<file path="src/rtl/screen_scan.sv">
// ---------------------------------------------------------------------------
// screen_scan
//
// Purpose:
//    Raster-order pixel sweeper for the 160x120 framebuffer. After a start
//    request it presents every pixel once, left to right and top to bottom,
//    with a write enable, a fill colour latched at start, and the signed
//    world coordinate of that pixel (x_world = x - 80, y_world = 60 - y).
//    It is used to clear or fill the frame before objects are drawn, and
//    for any per-pixel world-space evaluation. The outputs drive the VGA
//    adapter write port.
//
// Ports:
//    clock      in   system clock, rising edge
//    resetn     in   synchronous active-low reset
//    start      in   begin a sweep (only looked at while idle)
//    colour_in  in   fill colour, captured when start is accepted
//    hold       in   consumer stall, current pixel is kept while high
//    x, y       out  screen coordinate of the presented pixel
//    x_world    out  signed world x of the presented pixel
//    y_world    out  signed world y of the presented pixel
//    colour     out  latched fill colour
//    writeEn    out  presented pixel is valid
//    busy       out  sweep in progress
//    done       out  single-cycle pulse after the last pixel is consumed
// ---------------------------------------------------------------------------
module screen_scan #(
   parameter int INPUT_SIZE = 9,
   parameter int HORIZONTAL = 8,
   parameter int VERTICAL   = 7,
   parameter int SCREEN_W   = 160,
   parameter int SCREEN_H   = 120,
   parameter int X_OFFSET   = 80,
   parameter int Y_OFFSET   = 60,
   parameter int COLOUR_W   = 3
) (
   input  logic                  clock,
   input  logic                  resetn,
   input  logic                  start,
   input  logic [COLOUR_W-1:0]   colour_in,
   input  logic                  hold,
   output logic [HORIZONTAL:0]   x,
   output logic [VERTICAL:0]     y,
   output logic [INPUT_SIZE:0]   x_world,
   output logic [INPUT_SIZE:0]   y_world,
   output logic [COLOUR_W-1:0]   colour,
   output logic                  writeEn,
   output logic                  busy,
   output logic                  done
);

   localparam int XW = HORIZONTAL + 1;
   localparam int YW = VERTICAL + 1;
   localparam int WW = INPUT_SIZE + 1;

   localparam logic [HORIZONTAL:0] X_LAST = XW'(SCREEN_W - 1);
   localparam logic [VERTICAL:0]   Y_LAST = YW'(SCREEN_H - 1);

   typedef enum logic [1:0] {
      IDLE = 2'd0,
      SCAN = 2'd1,
      DONE = 2'd2
   } state_e;

   state_e                state_q, state_d;
   logic [HORIZONTAL:0]   x_q, x_d;
   logic [VERTICAL:0]     y_q, y_d;
   logic [COLOUR_W-1:0]   colour_q, colour_d;

   // State, position and colour registers. Reset wins over every other
   // input, so a sweep in flight is simply dropped without a done pulse.
   always_ff @(posedge clock) begin
      if (!resetn) begin
         state_q  <= IDLE;
         x_q      <= '0;
         y_q      <= '0;
         colour_q <= '0;
      end else begin
         state_q  <= state_d;
         x_q      <= x_d;
         y_q      <= y_d;
         colour_q <= colour_d;
      end
   end

   // Next-state logic. A pixel advances only on a cycle where hold is low;
   // the end of a row wraps x and bumps y, and consuming the bottom-right
   // pixel leaves x/y parked there while the done cycle is shown.
   always_comb begin
      state_d  = state_q;
      x_d      = x_q;
      y_d      = y_q;
      colour_d = colour_q;
      case (state_q)
         IDLE: begin
            if (start) begin
               colour_d = colour_in;
               x_d      = '0;
               y_d      = '0;
               state_d  = SCAN;
            end
         end
         SCAN: begin
            if (!hold) begin
               if (x_q == X_LAST) begin
                  if (y_q == Y_LAST) begin
                     state_d = DONE;
                  end else begin
                     x_d = '0;
                     y_d = y_q + YW'(1);
                  end
               end else begin
                  x_d = x_q + XW'(1);
               end
            end
         end
         DONE: begin
            state_d = IDLE;
         end
         default: begin
            state_d = IDLE;
         end
      endcase
   end

   // Outputs depend only on registered state, so start/hold never reach
   // them combinationally.
   assign writeEn = (state_q == SCAN);
   assign busy    = (state_q == SCAN);
   assign done    = (state_q == DONE);
   assign x       = x_q;
   assign y       = y_q;
   assign colour  = colour_q;

   // World mapping: zero-extend the screen coordinate and let the
   // two's-complement subtraction wrap at the world width.
   assign x_world = WW'(x_q) - WW'(X_OFFSET);
   assign y_world = WW'(Y_OFFSET) - WW'(y_q);

endmodule

</file>
<file path="config.mk">
export PLATFORM = ihp-sg13g2
export DESIGN_NAME = screen_scan
export DESIGN_NICKNAME = d
export VERILOG_FILES = /design/src/rtl/screen_scan.sv
export SDC_FILE = /design/constraint.sdc
export NUM_CORES = 1
export LEC_CHECK = 0
export BUFFER_PORTS_ARGS = -buffer_cell sg13g2_buf_4
export CAP_MARGIN = 10
export CELL_PAD_IN_SITES_DETAIL_PLACEMENT = 1
export CELL_PAD_IN_SITES_GLOBAL_PLACEMENT = 1
export CORE_MARGIN = 20
export CORE_UTILIZATION = 35
export CTS_CLUSTER_SIZE = 8
export DETAILED_ROUTE_END_ITERATION = 10
export HOLD_SLACK_MARGIN = 0.15
export PLACE_DENSITY = 0.83
export SETUP_SLACK_MARGIN = 0.02
export SYNTH_ARGS = -nofsm -noshare
export SYNTH_HDL_FRONTEND = slang
export SYNTH_SLANG_ARGS = --single-unit
</file>
<file path="constraint.sdc">
create_clock -name clock -period 1.6 [get_ports clock]
set_clock_uncertainty 0.1 [all_clocks]
set_input_delay 0.08 -clock clock [delete_from_list [all_inputs] [get_ports clock]]
set_output_delay 0.08 -clock clock [all_outputs]
set_load 0.03 [all_outputs]
</file>
==> run_results.csv, run 1 <==
group,metric,value,unit
outcome,status,"complete, no violations",
hold_path,hold_depth,2,
global_route,grt_pass1_vias,1498,
routing,drc_errors,0,
final_layout,ff_latch_area,0.00108,mm2
timing,drv_slew,0,
clocking,htreeDepth,2,
clocking,tritoncts,"built",
synth,synth_cell_types,29,
floorplan,die_h,125,um
place,io_buffers,49,
worst_setup_path,required,1420,ps
clocking,clk_path_buf_depth,2,
synth,syn_area,0.00250,mm2
final_layout,multi_input_area,0.00130,mm2
global_route,grt_max_degree,9,
floorplan,n_tap_cell,0,
floorplan,coreArea,0.00667,mm2
clocking,clk_latency,190,ps
routing,drtAntennaViolNets,0,
timing,min_period_over_period,91.6,%
power,power,1.10,mW
final_layout,syn_to_final_growth,42.7,%
routing,wl_metal2,3360,um
routing,metal3_length,2620,um
floorplan,io_pins,50,
synth,yosysSeqAreaShare,43.1,%
worst_setup_path,startpoint_type,"register",
clocking,clock_sinks,22,
routing,dr_wl_metal4,54,um
worst_setup_path,cp.arrival,1290,ps
worst_setup_path,regToRegStartpoint,"x[0]$_SDFFE_PN0P_",
final_layout,fin_area,0.00357,mm2
final_layout,nets,260,
routing,drtIter0Drc,65,
timing,max_freq,682,MHz
floorplan,fp-row-count,21,
timing,setup_violations,0,
final_layout,most-common-layout-cells,"buf_4 (54), dfrbpq_1 (22), tiehi (22)",
worst_setup_path,r2r_cells,5,
worst_setup_path,critical_path_class,"reg2out",
final_layout,final_common_cell,"buf_4",
place,place_congestion,0.524,
synth,synthXorXnorAreaFrac,6.38,%
place,placed_cell_area,0.00339,mm2
floorplan,fp.dieArea,0.0155,mm2
routing,first_pass_iters,4,
final_layout,drive_above_1_share,24.5,%
timing,finalHoldViolCount,0,
hold_path,hold_path_end,"colour[1]$_SDFFE_PN0P_",
worst_setup_path,path_max_fanout,8,
synth,yosysWarnings,1,
synth,synth.area.mux_share,3.63,%
synth,avgSynthCellArea,15.0,um2
final_layout,fill_cells,462,
clocking,clkTransAtPathRegs,40,ps
timing,drv_fanout,0,
routing,wl_per_cell,23.8,um
global_route,grt_pass1_wl,9860,um
global_route,grt_usage,5.70,%
synth,synth_comb_area_leader,"simple AND/OR/NAND/NOR gates",
worst_setup_path,rrSetupSlack,170,ps
hold_path,hold_path_class,"reg2reg",
final_layout,num_antenna_cells,0,
power,leakage,194,nW
timing,setup_slack,134,ps
timing,worst_pin_slew,243,ps
power,power.density,307,mW/mm2
place,dp_hpwl,4870,um
global_route,overflow,0,
hold_path,hold_start,"colour[1]$_SDFFE_PN0P_",
clocking,postCtsSetupRepairBufs,0,
worst_setup_path,end_kind,"output pin",
synth,synth_seq_cells,22,
clocking,numCtsBuffers,5,
global_route,antenna_found_initial,0,
timing,period_minus_slack,1470,ps
timing,rsz0062_at_grt,"false",
routing,routed_via_density,5.34,
place,dp_worst_setup_slack,202,ps
synth,synth_simple_gate_area_share,29.3,%
synth,synth_compound_area_share,12.6,%
worst_setup_path,r2r_end,"y[3]$_SDFFE_PN0P_",
routing,routed_wl,6030,um
job,max_cap_violations,0,
power,ir_worst_vdd,3.39,mV
synth,synthCells,167,
clocking,cts-root-buf,"buf_4",
timing,slew_headroom,90.3,%
timing,fin_setup_tns,0,ps
floorplan,start_util,37.5,%
floorplan,fp.dieW,125,um
routing,route.vias.total,1351,
-- metal layers --
metal   vias up  GRT usage (%)  share of wire [%]
Metal2      601           14.4                 56
Metal3       10           9.01                 43
Metal5        -              0                  0
Metal4        0         0.0301               0.90
Metal1      740              -                  -
-- repair_timing --
action                    4_1_cts  5_1_grt
hold buffers                    6        0
hold endpoints to repair       11        0
resized for setup               0        0
-- cell usage after synthesis, drive strengths merged --
cell type	number	area (um2)
nor2b	4	36.3
nand3	4	36.3
nand4	6	65.3
inv	7	38.1
xnor2	8	116
xor2	3	43.5
nand2b	7	63.5
a21o	1	12.7
nor2	18	131
and3	1	12.7
nand2	10	72.6
nor3	6	61.7
and4	2	30.8
nor4	3	32.7
and2	6	54.4
a21oi	13	134
or4	2	29.0
a221oi	1	14.5
or2	3	27.2
o21ai	17	154
dfrbpq	22	1080
buf	11	79.8
mux2	5	90.7
tiehi	1	7.26
or3	6	79.8
-- state kept, by name, summed over array words and instances, names as in the netlist --
signal / count
colour: 3
state_q: 2
y: 8
x: 9
-- how the worst max path moves through the flow --
stage	start	end	slack [ps]
global placement	x[0]$_SDFFE_PN0P_	y[7]$_SDFFE_PN0P_	250
CTS	y[0]$_SDFFE_PN0P_	y_world[7]	120
detailed placement	x[0]$_SDFFE_PN0P_	y[3]$_SDFFE_PN0P_	200
global route	y[0]$_SDFFE_PN0P_	y_world[7]	30
finish	y[0]$_SDFFE_PN0P_	y_world[7]	130
floorplan	x[0]$_SDFFE_PN0P_	x[1]$_SDFFE_PN0P_	170
-- power breakdown --
| group | internal, mW | switching [mW] |
|---|---|---|
| logic | 0.0373 | 0.0549 |
| registers | 0.750 | 0.00499 |
| clock network | 0.119 | 0.131 |
| total | 0.907 | 0.190 |
-- final cells by class --
class,instances,share of cell area [%]
tie,22,4.47
inverter,7,1.07
clock inverter,2,0.305
multi-input combinational,126,36.4
clock buffer,5,2.03
timing repair buffer,69,25.6
sequential,22,30.2
-- metrics by stage --
step | utilization (%) | cells | hold WS [ps]
finish | 53.6 | 253 | 219
global route | 53.6 | 253 | 241
CTS | 53.6 | 253 | 218
detailed placement | 50.8 | 240 | 124
global placement | 50.8 | 240 | 123
floorplan | - | 188 | 38.7
-- cells by family after synthesis --
family	count (synthesis)
compound gates	32
buf+inv	18
simple gates	78
mux	5
xor+xnor	11
other cells	1
flops	22
-- critical path: stages (launching register included) --
cell and delay (ps):
dfrbpq_1 180, buf_1 150, nor2_1 190, nor2_1 110, and3_1 120, nor2_1 100, xnor2_1 110, buf_4 130
Power figures use the tool's default switching activity.
==> run 2: changes to the inputs <==
Settings changed: ABC_AREA set to 1, PLACE_DENSITY 0.83 to 0.84.
==> run_results.csv, run 2 <==
group,metric,value,unit
synth,ys_top_cells_by_area,"dfrbpq_1 (41%), nand2_1 (9.4%), a21oi_1 (8.3%)",
final_layout,num_antenna_cells,0,
hold_path,hold_path_class,"reg2reg",
worst_setup_path,path_cells,"dlygate4sd3_1 > buf_4 > nand2b_1 > nand2_2 > nor2_2 > nand2_2 > nor2_2 > buf_1 > nand3_1 > a21oi_1",
hold_path,hold_depth,2,
place,io_buffers,49,
worst_setup_path,path_max_fanout,8,
job,max_cap_violations,0,
synth,synth_ff_type,"dfrbpq_1",
worst_setup_path,critical_path_class,"in2reg",
place,dp_worst_setup_slack,131,ps
clocking,clk_path_buf_depth,2,
synth,synth_area_leader_cell,"dfrbpq_1",
synth,syn_area,0.00263,mm2
floorplan,coreArea,0.00719,mm2
timing,finalHoldViolCount,0,
clocking,clkTransAtPathRegs,40,ps
worst_setup_path,required,1570,ps
global_route,grt_pass1_vias,1557,
final_layout,nets,292,
clocking,htreeDepth,2,
global_route,grt_max_degree,9,
routing,wl_per_cell,22.4,um
clocking,clock_sinks,22,
worst_setup_path,cp_top_family,"simple AND/OR/NAND/NOR gates",
floorplan,fp-row-count,22,
outcome,status,"complete, no violations",
final_layout,largest_register_ffs,9,
global_route,grt_pass1_wl,10200,um
floorplan,start_util,36.6,%
synth,avgSynthCellArea,13.0,um2
final_layout,fill_cells,545,
synth,yosysWarnings,1,
worst_setup_path,cp.depth,10,
global_route,grt_usage,5.66,%
timing,worst_pin_slew,446,ps
timing,max_freq,682,MHz
floorplan,io_pins,50,
synth,synth_top_area_share,41.0,%
routing,first_pass_iters,4,
routing,route.vias.total,1464,
timing,rsz0062_at_grt,"false",
worst_setup_path,cp.arrival,1430,ps
global_route,antenna_found_initial,0,
worst_setup_path,crit_buf_inv,3,
routing,routed_via_density,5.14,
worst_setup_path,startpoint_type,"primary input",
clocking,clk_latency,190,ps
clocking,tritoncts,"built",
floorplan,n_tap_cell,0,
global_route,overflow,0,
synth,synth_seq_cells,22,
place,dp_hpwl,5000,um
timing,min_period_over_period,91.6,%
clocking,cts-root-buf,"buf_4",
final_layout,drive_above_1_share,24.9,%
final_layout,most-common-layout-cells,"buf_4 (54), nand2_1 (34), inv_1 (24), a21oi_1 (24), nor2_1 (23)",
routing,drtIter0Drc,70,
floorplan,fp.dieW,127,um
final_layout,syn_to_final_growth,38.6,%
synth,ys_top_cells_by_count,"nand2_1 (34), a21oi_1 (24), nor2_1 (24)",
synth,post-synth-top-count-cell,"nand2_1",
floorplan,die_h,127,um
routing,drc_errors,0,
timing,fin_setup_tns,0,ps
timing,period_minus_slack,1470,ps
timing,slew_headroom,82.2,%
synth,synth_cell_types,22,
timing,setup_violations,0,
worst_setup_path,max_stage_delay,360,ps
worst_setup_path,end_kind,"register",
power,power.density,328,mW/mm2
power,ir_worst_vdd,2.71,mV
worst_setup_path,slowest_stage,"dlygate4sd3_1",
floorplan,fp.dieArea,0.0160,mm2
timing,setup_slack,134,ps
place,place_congestion,0.489,
synth,yosysSeqAreaShare,41.0,%
final_layout,final_common_cell,"buf_4",
timing,drv_fanout,0,
worst_setup_path,r2r_cells,8,
power,leakage,211,nW
routing,drtAntennaViolNets,0,
routing,routed_wl,6380,um
timing,drv_slew,0,
clocking,numCtsBuffers,5,
synth,synthCells,203,
-- run 2: changes by cell type in the layout (fill, tap and decap cells not counted), sizes merged, moves of 5 or more --
cell   before  now
nand4       6    1
nand3       4   15
or3         6    0
a21oi      13   24
mux2        5    0
nor2b       4    9
and2        6    0
nor2       18   27
inv         9   26
o21ai      17    9
nand2      10   41
buf        68   62
-- run 2: power breakdown --
group          internal, mW  switching, mW  total [mW]
registers             0.763         0.0105       0.773
clock network         0.119          0.126       0.245
logic                0.0713          0.105       0.176
total                 0.953          0.241        1.19
-- run 2: worst register-to-register path: stages (launching register included) --
cell and delay [ps]:
dfrbpq_1 240, nand3_1 140, nor2b_2 120, inv_2 50, nor2_2 80, nor2_1 70, nor2_1 80, a21oi_1 70
dlygate4sd3_1 380
-- run 2: path summary, 6_finish.rpt --
kind	from	end	slack, ps
max	start	y[7]$_SDFFE_PN0P_	130
min	colour[2]$_SDFFE_PN0P_	colour[2]$_SDFFE_PN0P_	190
max reg2reg	x[1]$_SDFFE_PN0P_	state_q[0]$_SDFFE_PN0P_	160
min reg2reg	colour[2]$_SDFFE_PN0P_	colour[2]$_SDFFE_PN0P_	190
-- run 2: cell type report --
cell class                      instances  area, um2  area share (%)
Multi-Input combinational cell        146       1300            35.7
Clock inverter                          2       10.9           0.299
Tie cell                               22        160            4.38
Inverter                               24        134            3.68
Clock buffer                            5       72.6            1.99
Sequential cell                        22       1080            29.7
Timing Repair Buffer                   64        884            24.2
-- run 2: kinds of logic (layout without fill, tap and decap cells) --
logic type | after synthesis | count (layout) | share of synthesized area, %
other | 1 | 22 | 0.276
XOR/XNOR | 9 | 9 | 4.97
flip-flops | 22 | 22 | 41.0
AO/OA/AOI/OAI | 33 | 33 | 11.4
AND/OR/NAND/NOR | 104 | 104 | 33.1
buffers and inverters | 34 | 95 | 9.32
-- run 2: what timing repair did --
| item | CTS | global route |
|---|---|---|
| hold buffers | 7 | 0 |
| setup buffers | 0 | 0 |
| setup endpoints to repair | 0 | 7 |
| hold endpoints to repair | 7 | 0 |
| resized for setup | 0 | 4 |
-- run 2: per-layer routing --
metal	up-vias	wire [um]	track usage, %	part of all wire, %
Metal2	651	3700	15.6	58
Metal4	0	74	0	1.2
Metal5	-	0	0	0
Metal1	801	-	-	-
Metal3	12	2600	8.03	41
-- run 2: metrics by stage --
stage / instance area [um2] / instances / total power, mW / hold slack, ps / util [%]
after global placement: 3440 / 271 / 0.941 / 150 / 47.9
after CTS: 3640 / 285 / 1.20 / 193 / 50.6
after global routing: 3650 / 285 / 1.24 / 210 / 50.7
after detailed placement: 3440 / 271 / 0.945 / 160 / 47.9
after floorplan: 2780 / 224 / 0.882 / 65.6 / -
final: 3650 / 285 / 1.19 / 190 / 50.7
==> run 3: changes to the inputs <==
Settings changed: CORE_MARGIN 20 to unset.
==> run_results.csv, run 3 (synthesis results as in run 2) <==
group,metric,value,unit
place,io_buffers,49,
final_layout,ff_latch_area,0.00108,mm2
timing,min_period_over_period,92.9,%
power,leakage,208,nW
timing,setup_violations,0,
final_layout,syn_to_final_growth,39.9,%
global_route,grt_max_degree,9,
worst_setup_path,critical_path_class,"reg2reg",
floorplan,fp.dieW,122,um
timing,worst_pin_slew,411,ps
floorplan,io_pins,50,
clocking,numCtsBuffers,5,
power,power,1.20,mW
clocking,clk_latency,200,ps
routing,drtAntennaViolNets,0,
timing,max_freq,673,MHz
floorplan,die_h,122,um
timing,drv_fanout,0,
timing,fin_setup_tns,0,ps
clocking,clkTransAtPathRegs,40,ps
global_route,grt_pass1_vias,1605,
floorplan,n_tap_cell,0,
global_route,antenna_found_initial,0,
clocking,tritoncts,"built",
clocking,clk_path_buf_depth,2,
timing,period_minus_slack,1490,ps
power,ir_worst_vdd,1.81,mV
routing,routed_via_density,5.08,
final_layout,fill_cells,536,
timing,drv_slew,0,
routing,metal3_length,2640,um
worst_setup_path,required,1580,ps
final_layout,final_common_cell,"buf_4",
hold_path,hold_path_class,"reg2reg",
timing,holdWs,202,ps
worst_setup_path,startpoint_type,"register",
clocking,clock_sinks,22,
job,max_cap_violations,0,
global_route,grt_pass1_wl,10100,um
worst_setup_path,cp.arrival,1470,ps
floorplan,fp.dieArea,0.0148,mm2
place,place_congestion,0.490,
final_layout,nets,295,
routing,drtIter0Drc,127,
final_layout,fin_area,0.00368,mm2
floorplan,fp-row-count,22,
floorplan,start_util,36.6,%
timing,rsz0062_at_grt,"false",
routing,wl_per_cell,22.1,um
routing,first_pass_iters,4,
routing,routed_wl,6350,um
final_layout,most-common-layout-cells,"buf_4 (54), nand2_1 (34), inv_1 (25)",
outcome,status,"complete, no violations",
final_layout,num_antenna_cells,0,
clocking,cts-root-buf,"buf_4",
routing,drc_errors,0,
final_layout,multi_input_area,0.00130,mm2
final_layout,largest_register_ffs,9,
global_route,grt_usage,6.21,%
routing,wl_metal2,3630,um
final_layout,drive_above_1_share,25.0,%
timing,slew_headroom,83.6,%
clocking,htreeDepth,2,
timing,finalHoldViolCount,0,
worst_setup_path,end_kind,"register",
power,power.density,326,mW/mm2
clocking,postCtsSetupRepairBufs,0,
global_route,overflow,0,
routing,route.vias.total,1462,
place,dp_hpwl,5020,um
worst_setup_path,path_max_fanout,7,
floorplan,coreArea,0.00719,mm2
routing,dr_wl_metal4,81,um
place,placed_cell_area,0.00345,mm2
-- run 3: per-stage QoR --
stage | setup slack [ps] | utilization (%) | std cells
after CTS | 85.4 | 51.1 | 288
after detailed placement | 146 | 48.1 | 273
after global routing | 2.59 | 51.2 | 288
final | 114 | 51.2 | 288
after global placement | 223 | 48.1 | 273
after floorplan | 261 | - | 224
-- run 3: cell type report --
cell class                      count  area share [%]
Multi-Input combinational cell    146            35.4
Sequential cell                    22            29.5
Timing Repair Buffer               67            24.9
Tie cell                           22            4.34
Inverter                           24            3.60
Clock buffer                        5            1.97
Clock inverter                      2           0.296
-- run 3: report_power, final --
| group | switching [mW] | internal [mW] |
|---|---|---|
| logic | 0.105 | 0.0735 |
| registers | 0.0103 | 0.763 |
| clock network | 0.129 | 0.119 |
| total | 0.245 | 0.956 |
-- run 3: worst paths after layout --
path | from | to | slack, ps | cells after the start
max reg2reg | x[0]$_SDFFE_PN0P_ | state_q[0]$_SDFFE_PN0P_ | 110 | 8
min | colour[2]$_SDFFE_PN0P_ | colour[2]$_SDFFE_PN0P_ | 200 | 2
min reg2reg | colour[2]$_SDFFE_PN0P_ | colour[2]$_SDFFE_PN0P_ | 200 | 2
max | x[0]$_SDFFE_PN0P_ | state_q[0]$_SDFFE_PN0P_ | 110 | 8
-- run 3: metal layers --
metal	GRT usage (%)	up-vias	part of all wire, %
Metal5	0	-	0
Metal4	0	0	1.3
Metal3	9.54	9	42
Metal2	16.0	646	57
Metal1	-	807	-
-- run 3: critical path, stage by stage (launching register included) --
cell and delay [ps]:
dfrbpq_2 230, nand3_1 130, nor2b_2 110, inv_2 50
nor2_1 120, nor2_1 90, nor2_1 80, a21oi_1 70
dlygate4sd3_1 390
-- run 3: what timing repair did --
action                                  in CTS  in global routing
hold buffers                                 8                  0
endpoints found under the setup margin       0                  6
endpoints found under the hold margin        7                  0
resized for setup                            0                  4
